### config.mk
export PLATFORM = ihp-sg13g2
export DESIGN_NAME = sprite_vram_writer
export DESIGN_NICKNAME = d
export VERILOG_FILES = /design/src/rtl/sprite_pkg.sv /design/src/rtl/sprite_addr_gen.sv /design/src/rtl/sprite_vram_writer.sv
export SDC_FILE = /design/constraint.sdc
export NUM_CORES = 1
export LEC_CHECK = 0
export BUFFER_PORTS_ARGS = -buffer_cell sg13g2_buf_2
export CAP_MARGIN = 20
export CORE_UTILIZATION = 55
export DETAILED_ROUTE_END_ITERATION = 7
export PLACE_DENSITY = 0.86
export SYNTH_ARGS = -nofsm -noshare
export SYNTH_HDL_FRONTEND = slang
export SYNTH_HIERARCHICAL = 1
export SYNTH_SLANG_ARGS = --single-unit
### constraint.sdc
create_clock -name clk -period 3 [get_ports clk]
set_clock_uncertainty 0.05 [all_clocks]
set_input_delay 0.15 -clock clk [delete_from_list [all_inputs] [get_ports clk]]
set_output_delay 0.15 -clock clk [all_outputs]
set_load 0.02 [all_outputs]
### src/rtl/sprite_pkg.sv
`default_nettype none
// +----------------------------------------------------------------------+
// | sprite_pkg : sprite VRAM geometry, op codes and writer FSM states    |
// | Rev 1.0                                                              |
// +----------------------------------------------------------------------+
package sprite_pkg;

  localparam int SPRITE_SIZE  = 32;
  localparam int SPRITE_COUNT = 8;
  localparam int VRAM_A_WIDTH = 13;
  localparam int VRAM_D_WIDTH = 8;

  localparam int XY_W   = $clog2(SPRITE_SIZE);
  localparam int SLOT_W = $clog2(SPRITE_COUNT);

  localparam logic OP_LOAD = 1'b0;
  localparam logic OP_FILL = 1'b1;

  typedef enum logic [1:0] {
    IDLE = 2'd0,
    LOAD = 2'd1,
    FILL = 2'd2,
    DONE = 2'd3
  } state_e;

endpackage
`default_nettype wire

### src/rtl/sprite_addr_gen.sv
`default_nettype none
// +----------------------------------------------------------------------+
// | sprite_addr_gen : raster x/y counters producing {slot, y, x} address |
// | Rev 1.0                                                              |
// +----------------------------------------------------------------------+
module sprite_addr_gen
  import sprite_pkg::*;
(
  input  logic                    clk,
  input  logic                    reset,
  input  logic                    clear_i,
  input  logic [SLOT_W-1:0]       slot_i,
  input  logic                    advance_i,
  output logic [VRAM_A_WIDTH-1:0] addr_o,
  output logic                    last_o
);

  logic [SLOT_W-1:0] slot_q;
  logic [XY_W-1:0]   x_q;
  logic [XY_W-1:0]   y_q;

  always_ff @(posedge clk or posedge reset) begin
    if (reset) begin
      slot_q <= '0;
      x_q    <= '0;
      y_q    <= '0;
    end else if (clear_i) begin
      slot_q <= slot_i;
      x_q    <= '0;
      y_q    <= '0;
    end else if (advance_i) begin
      x_q <= x_q + 1'b1;
      if (&x_q) begin
        y_q <= y_q + 1'b1;
      end
    end
  end

  // Power-of-two geometry: the slot base is just the upper address bits.
  assign addr_o = {slot_q, y_q, x_q};
  assign last_o = (&x_q) && (&y_q);

endmodule
`default_nettype wire

### src/rtl/sprite_vram_writer.sv
`default_nettype none
// +----------------------------------------------------------------------+
// | sprite_vram_writer : streams LOAD/FILL commands into sprite VRAM     |
// | Optional: CHECKSUM_EN adds a 16-bit sum of written bytes.            |
// | Rev 1.0                                                              |
// +----------------------------------------------------------------------+
module sprite_vram_writer
  import sprite_pkg::*;
(
  input  logic                    clk,
  input  logic                    reset,
  input  logic                    cmd_valid,
  output logic                    cmd_ready,
  input  logic                    cmd_op,
  input  logic [3:0]              cmd_sprite,
  input  logic [VRAM_D_WIDTH-1:0] cmd_colour,
  input  logic                    pix_valid,
  output logic                    pix_ready,
  input  logic [VRAM_D_WIDTH-1:0] pix_data,
  input  logic                    abort,
  output logic                    mem_write,
  output logic [VRAM_A_WIDTH-1:0] mem_addr,
  output logic [VRAM_D_WIDTH-1:0] mem_data,
  output logic                    busy,
  output logic                    done,
  output logic                    err
`ifdef CHECKSUM_EN
  ,
  output logic [15:0]             checksum
`endif
);

  state_e                  state_q, state_d;
  logic                    ready_q;
  logic [VRAM_D_WIDTH-1:0] colour_q;
  logic                    mem_write_q, mem_write_d;
  logic [VRAM_A_WIDTH-1:0] mem_addr_q;
  logic [VRAM_D_WIDTH-1:0] mem_data_q, mem_data_d;
  logic                    err_q, err_d;

  logic                    gen_clear;
  logic                    gen_advance;
  logic [VRAM_A_WIDTH-1:0] gen_addr;
  logic                    gen_last;
  logic                    cmd_accept;
  logic                    slot_ok;

  assign cmd_accept = cmd_valid && cmd_ready;
  assign slot_ok    = ({28'd0, cmd_sprite} < 32'(SPRITE_COUNT));

  sprite_addr_gen u_addr_gen (
    .clk       (clk),
    .reset     (reset),
    .clear_i   (gen_clear),
    .slot_i    (cmd_sprite[SLOT_W-1:0]),
    .advance_i (gen_advance),
    .addr_o    (gen_addr),
    .last_o    (gen_last)
  );

  always_comb begin
    state_d     = state_q;
    cmd_ready   = 1'b0;
    pix_ready   = 1'b0;
    busy        = 1'b1;
    done        = 1'b0;
    err_d       = 1'b0;
    gen_clear   = 1'b0;
    gen_advance = 1'b0;
    mem_write_d = 1'b0;
    mem_data_d  = mem_data_q;
    case (state_q)
      IDLE: begin
        busy      = 1'b0;
        cmd_ready = ready_q;
        if (cmd_accept) begin
          if (slot_ok) begin
            gen_clear = 1'b1;
            state_d   = (cmd_op == OP_FILL) ? FILL : LOAD;
          end else begin
            err_d = 1'b1;
          end
        end
      end
      LOAD: begin
        pix_ready = !abort;
        if (abort) begin
          state_d = IDLE;
        end else if (pix_valid) begin
          mem_write_d = 1'b1;
          mem_data_d  = pix_data;
          gen_advance = 1'b1;
          if (gen_last) state_d = DONE;
        end
      end
      FILL: begin
        if (abort) begin
          state_d = IDLE;
        end else begin
          mem_write_d = 1'b1;
          mem_data_d  = colour_q;
          gen_advance = 1'b1;
          if (gen_last) state_d = DONE;
        end
      end
      DONE: begin
        // First DONE cycle still carries the final write; pulse once it has drained.
        if (!mem_write_q) begin
          done    = 1'b1;
          state_d = IDLE;
        end
      end
      default: state_d = IDLE;
    endcase
  end

  always_ff @(posedge clk or posedge reset) begin
    if (reset) begin
      state_q     <= IDLE;
      ready_q     <= 1'b0;
      colour_q    <= '0;
      mem_write_q <= 1'b0;
      mem_addr_q  <= '0;
      mem_data_q  <= '0;
      err_q       <= 1'b0;
    end else begin
      state_q     <= state_d;
      ready_q     <= 1'b1;
      err_q       <= err_d;
      mem_write_q <= mem_write_d;
      if (mem_write_d) begin
        mem_addr_q <= gen_addr;
        mem_data_q <= mem_data_d;
      end
      if (gen_clear) begin
        colour_q <= cmd_colour;
      end
    end
  end

  assign mem_write = mem_write_q;
  assign mem_addr  = mem_addr_q;
  assign mem_data  = mem_data_q;
  assign err       = err_q;

`ifdef CHECKSUM_EN
  logic [15:0] checksum_q;

  always_ff @(posedge clk or posedge reset) begin
    if (reset) begin
      checksum_q <= '0;
    end else if (gen_clear) begin
      checksum_q <= '0;
    end else if (mem_write_d) begin
      checksum_q <= checksum_q + 16'(mem_data_d);
    end
  end

  assign checksum = checksum_q;
`endif

endmodule
`default_nettype wire

### ihp-sg13g2_excerpts/config.mk
# Excerpt of ihp-sg13g2/config.mk
# A value set with ?= is a default, which the design's own settings replace.
export DONT_USE_CELLS += \
sg13g2_lgcp_1 \
sg13g2_sighold \
sg13g2_slgcp_1 \
sg13g2_dfrbp_2
export CORE_MARGIN ?= 17.5
export PLACE_DENSITY ?= 0.65
export MIN_ROUTING_LAYER    ?= Metal2
export MAX_ROUTING_LAYER    ?= Metal5
### ihp-sg13g2_excerpts/tech.lef
# Excerpt of ihp-sg13g2/lef/sg13g2_tech.lef
LAYER Metal1
  TYPE ROUTING ;
  DIRECTION HORIZONTAL ;
  PITCH 0.42 ;
  WIDTH 0.16 ;
END Metal1
LAYER Metal2
  TYPE ROUTING ;
  DIRECTION VERTICAL ;
  PITCH 0.48 ;
  WIDTH 0.20 ;
END Metal2
LAYER Metal3
  TYPE ROUTING ;
  DIRECTION HORIZONTAL ;
  PITCH 0.42 ;
  WIDTH 0.20 ;
END Metal3
LAYER Metal4
  TYPE ROUTING ;
  DIRECTION VERTICAL ;
  PITCH 0.48 ;
  WIDTH 0.20 ;
END Metal4
LAYER Metal5
  TYPE ROUTING ;
  DIRECTION HORIZONTAL ;
  PITCH 0.42 ;
  WIDTH 0.20 ;
END Metal5
# Excerpt of ihp-sg13g2/lef/sg13g2_stdcell.lef
SITE CoreSite
  CLASS CORE ;
  SIZE 0.48 BY 3.78 ;
END CoreSite
### ihp-sg13g2_excerpts/setRC.tcl
# Excerpt of ihp-sg13g2/setRC.tcl
# kohm/um and pF/um, for estimates until the routed wires are extracted.
set_layer_rc -layer Metal2 -resistance 2.53519E-03 -capacitance 1.69121E-04
set_layer_rc -layer Metal3 -resistance 1.54329E-03 -capacitance 1.82832E-04
set_layer_rc -layer Metal4 -resistance 6.31424E-04 -capacitance 1.66454E-04
set_layer_rc -layer Metal5 -resistance 6.84051E-04 -capacitance 8.57431E-05
set_wire_rc -signal -resistance 2.07259E-03 -capacitance 1.73072E-04
set_wire_rc -clock -resistance 2.48603E-03 -capacitance 1.44812E-04
### ihp-sg13g2_excerpts/cells.lib
/* Excerpt of the cell library that the flow read, with its values unchanged. It holds, for a
   selection of cell families, the type with the most total area after synthesis of run 1. It also
   covers part of the worst setup path after synthesis of run 1. Delay tables are given for some
   arcs of that path, cut to the rows and columns near its slews and loads. Where several tables fit
   an arc's edges, the slowest sets its delay; tables that set no delay on this path are left out.
   Further tables are examples, with their first few index points only. Other cells, attributes and
   tables are omitted. */
/* ihp-sg13g2/lib/sg13g2_stdcell_typ_1p20V_25C.lib */
library (sg13g2_stdcell_typ_1p20V_25C) {
  delay_model : table_lookup;
  capacitive_load_unit (1,pf);
  leakage_power_unit : "1pW";
  time_unit : "1ns";
  voltage_unit : "1V";
  nom_temperature : 25;
  nom_voltage : 1.2;
  operating_conditions (sg13g2_stdcell_typ_1p20V_25C) {
    process : 1;
    temperature : 25;
    voltage : 1.2;
  }
  power_lut_template (POWER_7x7ds1) {
    variable_1 : input_transition_time;
    variable_2 : total_output_net_capacitance;
  }
  lu_table_template (TIMING_DELAY_7x7ds1) {
    variable_1 : input_net_transition;
    variable_2 : total_output_net_capacitance;
  }
  power_lut_template (passive_POWER_7x1ds1) {
    variable_1 : input_transition_time;
  }
  cell (sg13g2_a21oi_2) {
    area : 14.5152;
    pin (Y) {
      direction : "output";
      function : "!((A1*A2)+B1)";
      max_capacitance : 0.6;
      timing () {
        related_pin : "A1";
        timing_sense : negative_unate;
        timing_type : combinational;
        cell_rise (TIMING_DELAY_7x7ds1) {
          index_1 ("0.0186, 0.0966");
          index_2 ("0.001, 0.0468");
          values ( \
            "0.0426892, 0.17852", \
            "0.0672979, 0.210893" \
          );
        }
      }
    }
    pin (A1) {
      direction : "input";
      capacitance : 0.00581304;
    }
    pin (A2) {
      direction : "input";
      capacitance : 0.00608028;
    }
    pin (B1) {
      direction : "input";
      capacitance : 0.00564011;
    }
  }
  cell (sg13g2_buf_8) {
    area : 23.5872;
    cell_leakage_power : 692.69;
    pin (X) {
      direction : "output";
      function : "A";
      max_capacitance : 2.4;
      timing () {
        related_pin : "A";
        timing_sense : positive_unate;
        timing_type : combinational;
        cell_fall (TIMING_DELAY_7x7ds1) {
          index_1 ("0.0186, 0.0966");
          index_2 ("0.001, 0.1872, 0.312");
          values ( \
            "0.0630408, 0.128584, 0.164302", \
            "0.100198, 0.166951, 0.202729" \
          );
        }
      }
    }
    pin (A) {
      direction : "input";
      capacitance : 0.00856578;
    }
  }
  cell (sg13g2_dfrbpq_1) {
    area : 48.9888;
    cell_leakage_power : 510.516;
    pin (Q) {
      direction : "output";
      function : "IQ";
      max_capacitance : 0.3;
      timing () {
        related_pin : "CLK";
        timing_sense : non_unate;
        timing_type : rising_edge;
        cell_fall (TIMING_DELAY_7x7ds1) {
          index_1 ("0.0186, 0.0966, 0.174");
          index_2 ("0.001, 0.0234");
          values ( \
            "0.154285, 0.209118", \
            "0.191894, 0.246853", \
            "0.217177, 0.272107" \
          );
        }
      }
    }
    pin (CLK) {
      direction : "input";
      capacitance : 0.00276968;
      internal_power () {
        rise_power (passive_POWER_7x1ds1) {
          index_1 ("0.0186, 0.0966, 0.174");
          values ( \
            "0.0110468, 0.0106605, 0.0106869" \
          );
        }
      }
    }
    pin (D) {
      direction : "input";
      capacitance : 0.00141962;
    }
    pin (RESET_B) {
      direction : "input";
      capacitance : 0.00508666;
    }
    ff (IQ,IQN) {
      clear : "RESET_B'";
      clocked_on : "CLK";
      next_state : "D";
    }
  }
  cell (sg13g2_mux2_1) {
    area : 18.144;
    cell_leakage_power : 246.339;
    pin (X) {
      direction : "output";
      function : "(!S*A0)+(S*A1)";
      max_capacitance : 0.3;
      timing () {
        related_pin : "S";
        timing_sense : negative_unate;
        timing_type : combinational;
        when : "(A0 * !A1)";
        cell_fall (TIMING_DELAY_7x7ds1) {
          index_1 ("0.0966, 0.174");
          index_2 ("0.001, 0.0234, 0.039");
          values ( \
            "0.171992, 0.237997, 0.274246", \
            "0.193266, 0.259153, 0.295551" \
          );
        }
      }
      internal_power () {
        related_pin : "S";
        rise_power (POWER_7x7ds1) {
          index_1 ("0.0186, 0.0966, 0.174");
          index_2 ("0.001, 0.0234, 0.039");
          values ( \
            "0.00907677, 0.00945737, 0.00948487", \
            "0.00898543, 0.00934673, 0.00940513", \
            "0.00895423, 0.00924473, 0.00930633" \
          );
        }
      }
    }
    pin (A0) {
      direction : "input";
      capacitance : 0.00278055;
    }
    pin (A1) {
      direction : "input";
      capacitance : 0.00288461;
    }
    pin (S) {
      direction : "input";
      capacitance : 0.00505031;
    }
  }
  cell (sg13g2_nand2b_1) {
    area : 9.072;
    pin (Y) {
      direction : "output";
      function : "!(!A_N*B)";
      max_capacitance : 0.3;
      timing () {
        related_pin : "A_N";
        timing_sense : positive_unate;
        timing_type : combinational;
        cell_fall (TIMING_DELAY_7x7ds1) {
          index_1 ("0.0186, 0.0966");
          index_2 ("0.001, 0.0234, 0.039");
          values ( \
            "0.0626503, 0.158686, 0.222765", \
            "0.0948581, 0.191487, 0.25572" \
          );
        }
      }
    }
    pin (A_N) {
      direction : "input";
      capacitance : 0.00224218;
    }
    pin (B) {
      direction : "input";
      capacitance : 0.00302537;
    }
  }
  cell (sg13g2_nand4_1) {
    area : 10.8864;
    pin (Y) {
      direction : "output";
      function : "!(A*B*C*D)";
      max_capacitance : 0.3;
      timing () {
        related_pin : "D";
        timing_sense : negative_unate;
        timing_type : combinational;
        cell_fall (TIMING_DELAY_7x7ds1) {
          index_1 ("0.0186, 0.0966");
          index_2 ("0.001, 0.0234, 0.039");
          values ( \
            "0.0829563, 0.26089, 0.383439", \
            "0.108794, 0.289985, 0.412895" \
          );
        }
      }
    }
    pin (A) {
      direction : "input";
      capacitance : 0.00287103;
    }
    pin (B) {
      direction : "input";
      capacitance : 0.00301034;
    }
    pin (C) {
      direction : "input";
      capacitance : 0.00302907;
    }
    pin (D) {
      direction : "input";
      capacitance : 0.00299934;
    }
  }
  cell (sg13g2_nor4_2) {
    area : 21.7728;
    pin (Y) {
      direction : "output";
      function : "!(A+B+C+D)";
      max_capacitance : 0.6;
      timing () {
        related_pin : "B";
        timing_sense : negative_unate;
        timing_type : combinational;
        cell_rise (TIMING_DELAY_7x7ds1) {
          index_1 ("0.0186, 0.0966, 0.174");
          index_2 ("0.001, 0.0468, 0.078");
          values ( \
            "0.106402, 0.381209, 0.565723", \
            "0.131772, 0.407908, 0.592791", \
            "0.148284, 0.429142, 0.614416" \
          );
        }
      }
    }
    pin (A) {
      direction : "input";
      capacitance : 0.00575888;
    }
    pin (B) {
      direction : "input";
      capacitance : 0.00571716;
    }
    pin (C) {
      direction : "input";
      capacitance : 0.00567206;
    }
    pin (D) {
      direction : "input";
      capacitance : 0.00553397;
    }
  }
}
* Word-level counts from Yosys, hierarchy flattened
Index checks and enable logic that the tools add are counted.
Cells by class: reductions and logical operators 12, order comparisons 1, muxes and demuxes 33, equal/unequal tests 10, add/subtract/negate cells 2
Operators with widths (count):
- $mux 5 | 5
- $mux 8 | 3
- $mux 2 | 8
- $pmux 8 s2 | 1
- $reduce_and 5->1 | 3
- $mux 1 | 14
- $ne 2x2->1 const B | 6
- $add 5x1->5 const B | 2
- $pmux 2 s4 | 1
- $reduce_bool 2->1 | 3
- $eq 2x2->1 const B | 2
- $lt 4x4->1 const B | 1
- $reduce_and 4->1 | 1
- $ne 3x3->1 const B | 1
- $eq 2x1->1 const B | 1
- $logic_and 1x1->1 | 2
- $logic_not 2->1 | 1
- $pmux 1 s2 | 1
- $reduce_and 2->1 | 1
- $logic_not 1->1 | 1
Storage, ports and cells: logic and storage cells 68, register bits 47, output and inout port bits 27, bits of input ports 26

* Logic depth before layout (Yosys ltp)
Gate-level depths: netlist of run 1.
word-level depth 7, depth in mapped cells 8, gate-level depth less buffers 5

* Modules after synthesis
The synthesis of run 1 kept the hierarchy.
By module, submodules not included:
- sprite_vram_writer | seq. area each 1665.6 sq um, area each 2701.6 sq um, cells an instance 105, instances 1
- sprite_addr_gen | seq. area each 636.9 sq um, area each 1164.8 sq um, cells an instance 62, instances 1

* Worst setup path after synthesis of run 1
OpenSTA, ideal clock, no wires.
path type reg-to-reg, start register state_q[0], end register u_addr_gen.y_q[3], setup time 122 ps, path slack 1617 ps, stages on the path, launching flop included 9, period minus slack after synthesis 1383 ps, data arrival time 1211 ps, buffers on the path 3, required time 2828 ps, cell sequence dfrbpq_1 nand2b_1 buf_8 a21oi_2 buf_8 nand4_1 buf_4 nor4_2 mux2_1
Between the ends: elaborated cells on any way between the ends 12, classes of those cells 2 x eq/ne; 5 x mux; 5 x reduce/logical
RTL lines:
- start: declaration | line sprite_vram_writer.sv:33 | state_e state_q, state_d;
- start signal: assignment | line sprite_vram_writer.sv:127 | state_q <= state_d;
- $eq 2x2->1 / $eq 2x1->1 (equally long branches) | line sprite_vram_writer.sv:72 | case (state_q)
- $pmux 1 s2 * | line sprite_vram_writer.sv:72
- net gen_advance | line sprite_vram_writer.sv:42 | logic gen_advance;
- $reduce_bool 2->1 (no line) *
- $reduce_and 2->1 (no line) *
- end signal: assignment | line sprite_addr_gen.sv:34 | y_q <= y_q + 1'b1;
- end: declaration | line sprite_addr_gen.sv:20 | logic [XY_W-1:0] y_q;
Mark *: on every way through the listed nets, which the timed path passes. The rest lies on a longest branch. A chain may end at the register's enable or synchronous reset.

* Worst setup path in the final report of run 1
start register state_q[0], end register u_addr_gen.x_q[2]
Between the ends: cells in the longest elaborated chain, start to end 6, elaborated cells on any way between the ends 10, classes of those cells 2 x eq/ne; 5 x mux; 3 x reduce/logical
Ends and longest elaborated chain:
- $logic_not 2->1 | line sprite_vram_writer.sv:72
- $mux 1 | line sprite_vram_writer.sv:72
- $logic_and 1x1->1 | line sprite_vram_writer.sv:48 | assign cmd_accept = cmd_valid && cmd_ready;
- $mux 1 | line sprite_vram_writer.sv:76 | if (cmd_accept) begin
- $mux 1 | line sprite_vram_writer.sv:72
- $mux 5 / $reduce_bool 2->1 (equally long branches)
- end signal: assignment | line sprite_addr_gen.sv:32 | x_q <= x_q + 1'b1;
- end: declaration | line sprite_addr_gen.sv:19 | logic [XY_W-1:0] x_q;
Parallel ways exist; a longest one is shown, timed or not.

* Cells and area after synthesis of run 1, for the excerpt's cell types
Cells by type:
- dfrbpq_1 | count 47, area of all instances 2302.5 sq um
- mux2_1 | count 42, area of all instances 762.0 sq um
- buf_8 | count 4, area of all instances 94.3 sq um
- nand4_1 | count 4, area of all instances 43.5 sq um
- nor4_2 | count 1, area of all instances 21.8 sq um
- a21oi_2 | count 1, area of all instances 14.5 sq um
- nand2b_1 | count 1, area of all instances 9.1 sq um
- other types (21) | count 67, area of all instances 618.7 sq um
- all cells | count 167, area of all instances 3866.5 sq um

* Slew, load and delay along the worst setup path after synthesis of run 1
OpenSTA, ideal clock, no wires.
Launch: path type reg-to-reg, launch clock arrival 0.0000 ns
Arcs:
- dfrbpq_1 | pins CLK -> Q, transitions rise -> fall, input transition 0.0000 ns, load capacitance 0.0198 pF, cell delay 0.1913 ns
- nand2b_1 | pins A_N -> Y, transitions fall -> fall, input transition 0.0684 ns, load capacitance 0.0084 pF, cell delay 0.1151 ns
- buf_8 | pins A -> X, transitions fall -> fall, input transition 0.0656 ns, load capacitance 0.0487 pF, cell delay 0.1024 ns
- a21oi_2 | pins A1 -> Y, transitions fall -> rise, input transition 0.0350 ns, load capacitance 0.0276 pF, cell delay 0.1277 ns
- buf_8 | pins A -> X, transitions rise -> rise, input transition 0.1411 ns, load capacitance 0.0646 pF, cell delay 0.1335 ns
- nand4_1 | pins D -> Y, transitions rise -> fall, input transition 0.0497 ns, load capacitance 0.0036 pF, cell delay 0.1136 ns
- buf_4 | pins A -> X, transitions fall -> fall, input transition 0.0872 ns, load capacitance 0.0257 pF, cell delay 0.1127 ns
- nor4_2 | pins B -> Y, transitions fall -> rise, input transition 0.0364 ns, load capacitance 0.0051 pF, cell delay 0.1368 ns
- mux2_1 | pins S -> X, transitions rise -> fall, input transition 0.1144 ns, load capacitance 0.0014 pF, cell delay 0.1782 ns
End of the path: data arrival time 1.2112 ns, required time 2.8283 ns, path slack 1.6171 ns

==> metrics list, run 1 <==
- The flow ran to the end, and the final reports show no timing, DRC or antenna violations.
- Type of element launching the critical path: flip-flop
* Syn. warnings: 4
- Power density normalized to cell area: 451 nW/µm²
- The path class of the tightest hold or removal check is primary input to flip-flop.
- Total number of placement rows: 21
- Clock tree synthesis inserted a total of 9 buffers.
- At the later pin of the worst-skew pair, clock insertion delay measures 0.23 ns.
- The number of antenna diodes in the final layout is 0.
- First-pass GRT wire length: 10300 µm
- Derived from the worst setup path, the maximum achievable clock frequency is approximately 630 MHz.
- Number of max-slew violations in the final report: 0
- Setup total negative slack on the finished layout was measured at 0 ns.
* CP endpoint kind: flip-flop
- From left edge to right edge, the die measures 119 µm.
* Number of cells after detailed placement: 225
* End of the worst register-to-register path: u_addr_gen/x_q[2]
- Die Span Y: 119 µm
* Relative area change from synthesis to final layout: 14.7%
* Number of antenna violations at the first check in global routing: 0
- Setup violations remaining at the end of the flow were counted as 0.
- Core Region: about 6600 µm²
- Entering global routing, the biggest net connects 9 pins.
- Crit Path Category: flip-flop to flip-flop
- Before antenna repair, the detailed router went through 4 iterations.
* Number of cells traversed by the worst register-to-register path: 8
- The total count of hold-check failures in the final report came to 0.
* Total Wirelength: 6400 µm
- Initial Utilization: 58.3%
- Post-DR vias/cell: 5.93
* Detailed-placement wirelength estimate: between 5000 and 6000 µm
- Floorplan die area: 14100 µm²
- Data arrival time of the worst path: 1.64 ns
* RSZ-0062 raised after global routing: no
- For this floorplan the total number of well-tap instances is 0.
- Gr usage total: 6.79%
* Seq cells post-synth: 47
- DRC violation count after routing: 0
* Number of buffers added to fix hold violations after cts: 0
- Once the clock tree was built, the setup fixing pass inserted 0 buffers.
- The final layout contains 262 nets.
- The clock passes through at most 2 buffers.
- The number of nets handed over by synthesis was 193.
- The startpoint identified for the worst register-to-register timing path is state_q[0].
- Worst vdd rail ir drop: about 0.0022 V
* R2R Setup Slk: 1.42 ns
- Slew of the pin with the lowest slew margin: between 0.4 and 0.5 ns
- STA puts the critical path data required time at 3.06 ns.
* Startpoint of the tightest hold check path: cmd_valid
- Launch point of the critical path: state_q[0]
- Pin placement for this block handled 53 I/O pins.
- The via count of the first global-routing pass was 1525.
- Final non-filler cell total: 235
- Max H-tree Level: 3
- Number of vias in the routed layout: 1393
- The tree is rooted in a sg13g2_buf_4.
- PostCTS Resize Cnt: 0
* Mean area per synthesized cell: 23.2 µm²
- Relative slew margins: between 80% and 90%
- Summing every instance area after synthesis gives 3870 µm².
- The synthesized netlist contains 28 unique library cells.
- Violation count after the first detailed-route iteration: 74
- In the synthesized netlist, the number of instances is approximately 170.
- Global route total overflow: 0
- Max-cap violations in this run came to 0.
- The max-fanout violation count is 0.
- CTS tree: built
* Final cell utilization of the core: between 60 and 70%
- After clock tree synthesis, the clock-pin slew on the worst setup and hold paths is 0.04 ns.
- DR WL/cell: 27.2 µm
* Lkg Pwr: 165 nW
- Of the cells placed in the final design, the portion with a size suffix greater than 1 is 28.1%.
* Number of fillers in the final layout: 307
* Worst setup path end: u_addr_gen/x_q[2]
* Final weighted congestion in routability-driven placement: 0.493
- # clock sinks: 47
* WHS Path Cells: 3
- Crit-path max FO: 8
- Input and output buffers added on the ports amount to 52.
* Share of the clock period used by the worst path: 52.7%
- Register area share after synthesis: 59.5%
- In this run the remaining antenna-violating nets after routing total 0.
* Shortest period the worst path allows: 1.58 ns
-- state kept, by name, summed over array words and instances, names as in the netlist --
signal             flops
mem_addr              13
colour_q               8
mem_data               8
u_addr_gen/x_q         5
u_addr_gen/y_q         5
u_addr_gen/slot_q      3
state_q                2
err                    1
mem_write              1
ready_q                1
-- final cells by class --
class | instances | area, µm² | share of cell area (%)
tie | 1 | 7.26 | 0.164
sequential | 47 | 2300 | 51.9
multi-input combinational | 101 | 1360 | 30.7
inverter | 10 | 54.4 | 1.23
clock buffer | 9 | 131 | 2.94
clock inverter | 1 | 5.44 | 0.123
timing repair buffer | 66 | 573 | 12.9
-- cells in the mapped netlist, drive strengths merged --
cell | count | share of area (%)
nand4 | 4 | 1.1
nand3 | 2 | 0.47
nor2 | 11 | 2.1
xnor2 | 1 | 0.38
buf | 8 | 3.6
dfrbpq | 47 | 60
nor2b | 3 | 0.70
nand2b | 1 | 0.23
and2 | 3 | 0.70
nand2 | 5 | 0.94
or3 | 2 | 0.70
xor2 | 3 | 1.1
nor4 | 2 | 0.84
a21oi | 5 | 1.3
tiehi | 1 | 0.19
a221oi | 2 | 0.75
nand3b | 1 | 0.33
inv | 10 | 1.4
o21ai | 3 | 0.70
nor3 | 9 | 2.1
mux2 | 44 | 21
-- worst max-delay path, cell delays in order, from the launching register on --
cell             delay (ns)
sg13g2_dfrbpq_1        0.23
sg13g2_nand2b_1        0.16
sg13g2_a21oi_2         0.09
sg13g2_buf_1           0.19
sg13g2_buf_1           0.23
sg13g2_buf_1           0.22
sg13g2_nand3_1         0.14
sg13g2_xor2_1          0.12
sg13g2_nor2_1          0.05
-- cell families (layout without fill, tap and decap cells) --
family                    after synthesis  count (layout)  synth area share (%)
AOI/OAI and AO/OA                      10              10                  2.77
xor gates and xnor gates                4               4                  1.50
buffers and inverters                  18              86                  5.02
DFF                                    47              47                  59.5
muxes                                  44              44                  20.7
other                                   1               1                 0.188
and+or+nand+nor                        43              43                  10.2
-- worst min path at each step --
stage	endpoint	slack [ns]
after global routing	u_addr_gen/slot_q[2]	0.03
final	err	0.06
after CTS	err	0.04
after detailed placement	err	0.25
after floorplan	err	0.20
after global placement	err	0.25
-- metrics by stage --
stage / hold slack (ns) / power [mW] / setup WS [ns] / instance area [µm²]
floorplan: 0.200 / 1.63 / 1.62 / 3870
global placement: 0.247 / 1.76 / 1.52 / 4300
detailed placement: 0.247 / 1.78 / 1.43 / 4300
CTS: 0.0447 / 2.02 / 1.41 / 4440
global route: 0.0292 / 2.10 / 1.30 / 4440
finish: 0.0590 / 2.00 / 1.42 / 4440
-- report_power, final --
part,total [mW],internal (mW),switching [mW]
clock network,0.234,0.111,0.123
logic,0.515,0.273,0.242
registers,1.25,1.16,0.0923
total,2.00,1.54,0.457
-- layer usage --
metal / global-route usage [%] / vias to the layer above / wire, µm
Metal5: 0 / - / 0
Metal4: 0 / 0 / 176
Metal3: 10.5 / 30 / 2970
Metal2: 17.5 / 610 / 3250
Metal1: - / 753 / -
-- cells in the final DEF, fill, tap and decap left out, types with 5 or more instances in the layout --
cell type        Yosys  layout
sg13g2_nor3_1        9       9
sg13g2_buf_1         1      14
sg13g2_nor2_1       11      11
sg13g2_dfrbpq_1     47      47
sg13g2_buf_2         1      52
sg13g2_mux2_1       42      42
sg13g2_nand2_1       5       5
sg13g2_inv_1        10      11
sg13g2_buf_4         2       9
Power figures use the tool's default switching activity.
==> inputs of run 2 (changes only) <==
--- a/config.mk
+++ b/config.mk
@@ -5,11 +5,12 @@
 export SDC_FILE = /design/constraint.sdc
 export NUM_CORES = 1
 export LEC_CHECK = 0
+export ABC_AREA = 1
 export BUFFER_PORTS_ARGS = -buffer_cell sg13g2_buf_2
 export CAP_MARGIN = 20
 export CORE_UTILIZATION = 55
 export DETAILED_ROUTE_END_ITERATION = 7
-export PLACE_DENSITY = 0.86
+export PLACE_DENSITY = 0.85
 export SYNTH_ARGS = -nofsm -noshare
 export SYNTH_HDL_FRONTEND = slang
 export SYNTH_HIERARCHICAL = 1
==> constraint.sdc (replaced) <==
create_clock -name clk -period 1.5 [get_ports clk]
set_clock_uncertainty 0.05 [all_clocks]
set_input_delay 0.075 -clock clk [delete_from_list [all_inputs] [get_ports clk]]
set_output_delay 0.075 -clock clk [all_outputs]
set_load 0.02 [all_outputs]
==> run 2 against run 1 <==
Count of clock-buffer cells in the layout unchanged. Sequential share of layout area down 5.2 points. Cell area is 11% higher. Via count increased by 30%. Largest cell class unchanged. Register-to-register slack worse by 1.3 ns.
==> metrics list, run 2 <==
- CP endpoint kind: flip-flop
* ANT cells: 0 (unchanged)
- Number of fillers in the final layout: 340 (+11%)
- The starting DRC count in detailed routing is 93 (+26%).
- The pin count of the biggest net entering global routing was 9 (unchanged).
- The portion of the post-synthesis area used by sequential elements came to 55.1% (-4.5 points).
- The sequential group share of total power came to 63.2% (+0.7 points).
- The count of nets after finishing came to 362 (+38%).
- Die Span Y: 122 µm (+2.8%)
- Worst vdd rail ir drop: 0.00803 V (+260%)
- The proportion of power drawn by the clock network came to 12.6% (+0.9 points).
- Run status: finished clean
- The TritonCTS buffer count is 9 (unchanged).
- Relative slew margins: 88.3% (+6.4 points)
- The number of top-level pins was 53 (unchanged).
- The warning count from the yosys run came to 4 (unchanged).
- The clock input transition at the sequential cells of the worst setup and hold paths is 0.04 ns (about the same).
- # clock sinks: 47 (unchanged)
* Total Wirelength: 7340 µm (+15%)
- The ratio of routed vias to standard cells is 5.39 (-9.2%).
- The xor-xnor portion of the synthesized cell area came to 0.347% (-1.2 points).
* Cells taking the most area after synthesis: sg13g2_dfrbpq_1, sg13g2_nor2_1, sg13g2_inv_1
- Switching power total: 943 µW (+110%)
- The share of the cycle needed by the critical path after routing is 91.3% (+39 points).
- Final cell utilization of the core: 68.3% (+1.4 points)
- R2R Setup Slk: 0.13 ns (-1.29 ns)
- Number of antenna violations at the first check in global routing: 0 (unchanged)
- Pre-antenna DRT Iters: 4 (unchanged)
- Number of buffers between clock root and the deepest sink: 2 (unchanged)
- Maxcap violations: 0 (unchanged)
- Combinational Power Share: 24.1% (-1.7 points)
- After synthesis, the largest family of logic cells by area is simple AND/OR/NAND/NOR gates.
- Commonest cells after routing, fill and taps aside: sg13g2_buf_2, sg13g2_dfrbpq_1, sg13g2_inv_1, sg13g2_nor2_1, sg13g2_nand2_1
* Max H-tree Level: 3 (unchanged)
* Slew of the pin with the lowest slew margin: 0.293 ns (-0.161 ns)
* Synthesized-area fraction occupied by ao, oa, aoi and oai cells: 10.6% (+7.8 points)
- Pins over their fanout limit: 0 (unchanged)
* Dominant synthesized flop cell: sg13g2_dfrbpq_1
* Multi-input combinational cell area: 1420 µm² (+4.0%)
- The worst register-to-register path ends at mem_data[4].
* Global route total overflow: 0 (unchanged)
- The worst-skew pair later-pin latency came to 0.23 ns (about the same).
* Shortest period the worst path allows: 1.37 ns (-0.210 ns)
- The number of pins with negative max-slew slack in the final report is 0 (unchanged).
* Data arrival time of the worst path: 1.43 ns (-0.21 ns)
- Count of input and output buffers: 52 (unchanged)
- Final non-filler cell total: 335 (+43%)
* Startpoint of the tightest hold check path: pix_data[1]
* Data required time of the critical path: 1.56 ns (-1.50 ns)
- Worst Hold Endpoint: mem_data[1]
* Area taken by flip-flops and latches: 2300 µm² (unchanged)
- After synthesis, the most frequently instantiated cells are sg13g2_dfrbpq_1, sg13g2_inv_1, sg13g2_nor2_1, sg13g2_nand2_1, sg13g2_a21oi_1.
* Internal power contribution: 2.84 mW (+84%)
- The residual DRC count is 0 (unchanged).
- Number of antenna-violating nets in the routed design: 0 (unchanged)
* Core Region: 7220 µm² (+9.0%)
* Type of element launching the critical path: flip-flop
- The post-synthesis net count was 272 (+41%).
- The ratio of total power to cell area is 767 nW/µm² (+70%).
- The number of vias in the routed layout was 1804 (+30%).
- The die extent in x came to 122 µm (+2.8%).
* Mux contribution to synthesized area: 1.30% (-19 points)
- The average wire per cell in the routed design is 21.9 µm (-20%).
- The synthesized area divided by synthesized cell count was 17.0 µm² (-27%).
* Most instantiated library cell after synthesis: sg13g2_dfrbpq_1
- Worst R2R Start: state_q[0]
* Total number of tap cells: 0 (unchanged)
- Share of cells above drive strength 1: 29.6% (+1.5 points)
- The fraction of power spent switching nets is 24.9% (+2.1 points).
- Max reg flops: 13 (unchanged)
- Compared with the post-synthesis result, the final layout area differs by 18.0%.
- CTS tree: built
- Clock tree root driver cell: sg13g2_buf_4
- The global placer's final weighted congestion was 0.501 (+1.7%).
- Detailed-placement wirelength estimate: 5610 µm (+9.1%)
- Lkg Pwr: 177 nW (+7.3%)
- Final number of hold-violating endpoints: 0 (unchanged)
- Library cells used by synthesis: 25 (-11%)
- Number of global-route vias before repair: 1869 (+23%)
- Hold Worst Slack: 0.0211 ns (-0.0379 ns)
* Initial Utilization: 57.9% (-0.46 points)
- The post-synthesis instance total came to 246 (+47%).
- WHS Path Cells: 3 (unchanged)
- Dominant cell type by area after synthesis: sg13g2_dfrbpq_1
- In this run the worst hold path is classified as primary input to flip-flop.
- The maximum operating frequency came to 730 MHz (+15%).
- Gr usage total: 7.08% (+0.29 points)
* Number of cells after detailed placement: 312 (+39%)
* Synth top area share: 55.1% (-4.5 points)
- Total number of placement rows: 22 (+4.8%)
- The global-route wire length before repair is 11600 µm (+13%).
* Simple-gate share of the synthesized area: 21.7% (+11 points)
- The length in cells of the worst reg-to-reg path is 7 (-1).
* Final setup violating endpoints: 0 (unchanged)
* Seq cells post-synth: 47 (unchanged)
- Floorplan die area: 14900 µm² (+5.7%)
* Crit Path Category: flip-flop to flip-flop
- The synthesized area is 4180 µm² (+8.1%).
- The total power was 3.78 mW (+89%).
* Final sum of negative setup slack: 0 ns (unchanged)
* Crit-path max FO: 7 (-1)
* RSZ-0062 raised after global routing: no
- Most frequent standard cell in the layout excluding fill and tap cells: sg13g2_buf_2
## run 2: cell count changes after synthesis, moves of 4 or more
cell            before  now
sg13g2_nand2_1       5   23
sg13g2_inv_1        10   37
sg13g2_nand3_1       2   12
sg13g2_nor2_1       11   28
sg13g2_a21oi_1       4   20
sg13g2_nand2_2       0   17
sg13g2_o21ai_1       3   16
sg13g2_mux2_1       42    3
sg13g2_nand4_1       4    0
sg13g2_nor2_2        0    8
sg13g2_a21oi_2       1    8
## run 2: layer usage
metal | GRT usage, % | routed length (µm) | vias to the layer above | share of wire, %
Metal2 | 18.9 | 4280 | 782 | 58
Metal4 | 0 | 157 | 0 | 2.1
Metal1 | - | - | 986 | -
Metal3 | 10.4 | 2900 | 36 | 39
Metal5 | 0 | 0 | - | 0
## run 2: kinds of logic (layout without fill, tap and decap cells)
| family | Yosys count | count (layout) |
|---|---|---|
| simple gates | 103 | 103 |
| mux | 3 | 3 |
| compound gates | 44 | 44 |
| buf+inv | 47 | 136 |
| xor+xnor | 1 | 1 |
| flops | 47 | 47 |
| other cells | 1 | 1 |
## run 2: what timing repair did
item / in CTS / in global routing
gates resized for setup: 0 / 2
hold buffers: 13 / 0
setup buffers: 0 / 0
setup endpoints to repair: 0 / 3
hold endpoints to repair: 12 / 0
## run 2: critical path, stage by stage, from the launching register on
cell and delay [ns]:
sg13g2_dfrbpq_1 0.24, sg13g2_inv_1 0.11, sg13g2_nand3_1 0.14, sg13g2_o21ai_1 0.17
sg13g2_buf_4 0.20, sg13g2_buf_1 0.20, sg13g2_nor2_1 0.09, sg13g2_a21oi_2 0.06
## run 2: power by group through the flow
stage	registers [mW]	logic [mW]	clock network, mW
finish	2.39	0.912	0.478
global route	2.42	1.01	0.535
CTS	2.40	0.918	0.498
detailed placement	2.42	0.888	0
global placement	2.41	0.861	0
floorplan	2.50	0.540	0
## run 2: metrics by stage
stage          setup slack, ns  instance area [µm²]
2_1_floorplan            0.131                 4180
4_1_cts                 0.0870                 4930
3_3_place_gp             0.240                 4580
3_5_place_dp             0.111                 4580
5_1_grt                 0.0255                 4930
6_report                 0.130                 4930
## run 2: worst max-delay path by stage
stage                     from                end  slack (ns)  cells past startpoint
floorplan           state_q[1]  u_addr_gen/y_q[0]        0.13                     11
global placement    state_q[0]       mem_addr[12]        0.24                      7
detailed placement  state_q[0]       mem_addr[12]        0.11                      7
CTS                 state_q[0]       mem_addr[12]        0.09                      7
global route        state_q[0]        mem_data[4]        0.03                      7
finish              state_q[0]        mem_data[4]        0.13                      7
## run 2: area by class of cell
cell class | instances | area share, %
clock buffers | 9 | 2.65
clock inverters | 1 | 0.110
inverters | 37 | 4.08
multi-input cells | 151 | 28.7
flip-flops and latches | 47 | 46.7
tie cells | 1 | 0.147
repair buffers | 89 | 17.6
==> inputs of run 3 (changes only) <==
--- a/config.mk
+++ b/config.mk
@@ -8,9 +8,9 @@
 export ABC_AREA = 1
 export BUFFER_PORTS_ARGS = -buffer_cell sg13g2_buf_2
 export CAP_MARGIN = 20
-export CORE_UTILIZATION = 55
+export CORE_UTILIZATION = 50
 export DETAILED_ROUTE_END_ITERATION = 7
-export PLACE_DENSITY = 0.85
+export PLACE_DENSITY = 0.78
 export SYNTH_ARGS = -nofsm -noshare
 export SYNTH_HDL_FRONTEND = slang
 export SYNTH_HIERARCHICAL = 1
==> run 3 against run 2 <==
Sequential power about the same. Routed wire length shrank 5.2%. First-iteration DRC count decreased by 45%. Worst setup slack gained 0.012 ns. Via count down 0.61%. Global-route usage shrank 0.80 points. Non-clock buffer count unchanged. Core utilization shrank 5.8 points. Clock power up 1%. Combinational power is 0.9% lower. Critical path type unchanged. Largest cell class unchanged.
==> metrics list, run 3 (synthesis gave the netlist of run 2 again) <==
* Largest net degree at the start of global routing: 9 (unchanged)
- Share of cells above drive strength 1: 29.9% (+0.30 points)
- Final sum of negative setup slack: 0 ns (unchanged)
* Number of max-slew violations in the final report: 0 (unchanged)
* Maxcap violations: 0 (unchanged)
- The max-fanout violation count came to 0 (unchanged).
- Wire length on Metal4: 88 µm (-44%)
- The detailed-router iteration count before antenna repair was 4 (unchanged).
* Initial Utilization: 53.0% (-4.9 points)
* Crit-path max FO: 8 (+1)
* Clock-pin slew of the registers on the worst-case setup and hold paths: 0.05 ns (about the same)
- DR WL/cell: 20.8 µm (-5.2%)
- Worst R2R Start: state_q[0]
- Number of vias in the routed layout: 1793 (-0.61%)
- Final cell utilization of the core: 62.5% (-5.8 points)
- Power density normalized to cell area: 765 nW/µm² (-0.16%)
- Share of the clock period used by the worst path: 90.6% (-0.77 points)
* Lkg Pwr: 213 nW (+20%)
* WHS Path Cells: 3 (unchanged)
- The ratio of routed vias to standard cells is 5.35 (-0.61%).
* Type of the most critical hold path: primary input to flip-flop
* Max reg flops: 13 (unchanged)
* Upper clock frequency limit: 736 MHz (+0.85%)
- The largest voltage drop on the vdd net came to 0.00596 V (-26%).
- Launch point of the critical path: state_q[0]
* Number of fillers in the final layout: 409 (+20%)
- Most frequent standard cell in the layout excluding fill and tap cells: sg13g2_buf_2
- Multi-input combinational cell area: 1420 µm² (unchanged)
- # clock sinks: 47 (unchanged)
* Number of top-level pins: 53 (unchanged)
- The footprint of the flip-flops and latches is 2300 µm² (unchanged).
- The routed length on Metal3 is 2950 µm (+1.8%).
- The die boundary height was 126 µm (+3.5%).
- PostCTS Resize Cnt: 0 (unchanged)
* Startpoint of the tightest hold check path: pix_data[2]
* Number of buffers between clock root and the deepest sink: 2 (unchanged)
- The number of input and output port buffers inserted was 52 (unchanged).
- Final layout net count: 362 (unchanged)
- The total number of placement rows came to 23 (+4.5%).
- Core Region: 7890 µm² (+9.2%)
* Commonest cells after routing, fill and taps aside: sg13g2_buf_2, sg13g2_dfrbpq_1, sg13g2_inv_1, sg13g2_nor2_1, sg13g2_nand2_1
- Number of CTS-inserted buffers: 9 (unchanged)
* CTS tree: built
- Max H-tree Level: 3 (unchanged)
* Floorplan die area: 16000 µm² (+7.1%)
- Violation count after the first detailed-route iteration: 51 (-45%)
* Uppermost layer routed: Metal4
* Number of global-route vias before repair: 1883 (+0.75%)
- The total global routing track utilization is 6.28% (-0.80 points).
- Final number of hold-violating endpoints: 0 (unchanged)
- Clock latency reported for the late side of the worst-skew pair: 0.23 ns (about the same)
* Global route total overflow: 0 (unchanged)
* ANT cells: 0 (unchanged)
* Relative area change from synthesis to final layout: 17.9% (about the same)
* RSZ-0062 raised after global routing: no
* Total number of tap cells: 0 (unchanged)
- Overall power of the completed layout: 3.77 mW (-0.23%)
- Routed length on Metal2: 3920 µm (-8.5%)
- The run finished with clean final reports.
* Data arrival time of the worst path: 1.40 ns (-0.03 ns)
- CP endpoint kind: flip-flop
* Clock tree root driver cell: sg13g2_buf_4
- Shortest period the worst path allows: 1.36 ns (-0.0115 ns)
- Total Wirelength: 6950 µm (-5.2%)
* Crit Path Category: flip-flop to flip-flop
- Die boundary width: 126 µm (+3.5%)
* Final setup violating endpoints: 0 (unchanged)
* Number of cells traversed by the worst register-to-register path: 7 (unchanged)
* DRC violation count after routing: 0 (unchanged)
- Relative slew margins: 87.5% (-0.81 points)
* Data required time of the critical path: 1.54 ns (-0.02 ns)
- Number of antenna-violating nets in the routed design: 0 (unchanged)
* First-pass GRT wire length: 11200 µm (-3.5%)
* Slew of the pin with the lowest slew margin: 0.313 ns (+0.0202 ns)
- Detailed-placement wirelength estimate: 5450 µm (-2.9%)
- The worst setup path is launched from a flip-flop.
* Number of antenna violations at the first check in global routing: 0 (unchanged)
* Final weighted congestion in routability-driven placement: 0.506 (+0.94%)
[run 3: changes by cell type in the layout (fill, tap and decap cells not counted)]
cell          previous run  this run
sg13g2_buf_1            21        20
sg13g2_buf_4            10         9
sg13g2_buf_2            54        56
[run 3: worst max-delay path, cell delays in order (launching register included)]
cell and delay, ns:
sg13g2_dfrbpq_1 0.23, sg13g2_inv_1 0.11, sg13g2_nand3_1 0.16, sg13g2_o21ai_1 0.19, sg13g2_buf_2 0.21, sg13g2_buf_1 0.17, sg13g2_nand2_2 0.06, sg13g2_o21ai_1 0.05
[run 3: power by group]
group          internal [mW]  total (mW)  switching [mW]
Sequential              2.24        2.38           0.147
Combinational          0.378       0.904           0.526
Clock                  0.223       0.484           0.261
[run 3: final timing paths]
check,slack (ns),end
worst min-delay path,0.03,mem_data[2]
min in group asynchronous,0.12,colour_q[6]
worst max-delay path,0.14,mem_addr[10]
worst min register to register,0.24,mem_addr[12]
max in group asynchronous,0.97,colour_q[5]
worst max register to register,0.14,mem_addr[10]
[run 3: metrics by stage]
| stage | area, µm² | hold WS [ns] | worst slack [ns] | std cells |
|---|---|---|---|---|
| 2_1_floorplan | 4180 | 0.121 | 0.131 | 246 |
| 3_3_place_gp | 4570 | 0.191 | 0.244 | 310 |
| 3_5_place_dp | 4570 | 0.195 | 0.161 | 310 |
| 4_1_cts | 4920 | 0.0176 | 0.128 | 333 |
| 5_1_grt | 4930 | 0.0129 | 0.0131 | 335 |
| 6_report | 4930 | 0.0256 | 0.141 | 335 |
[run 3: metal layers]
layer,up-vias,track usage (%)
Metal3,21,9.64
Metal4,0,0
Metal2,784,16.3
Metal1,988,-
Metal5,-,0
[run 3: layout make-up]
| cell class | instances | area share [%] |
|---|---|---|
| Clock inverter | 1 | 0.110 |
| Tie cell | 1 | 0.147 |
| Multi-Input combinational cell | 151 | 28.7 |
| Inverter | 37 | 4.09 |
| Timing Repair Buffer | 89 | 17.6 |
| Clock buffer | 9 | 2.65 |
| Sequential cell | 47 | 46.7 |
[run 3: timing repair]
| item | CTS | global route |
|---|---|---|
| hold endpoints to repair | 12 | 0 |
| hold buffers | 13 | 0 |
| setup buffers | 0 | 2 |
| endpoints found under the setup margin | 0 | 9 |
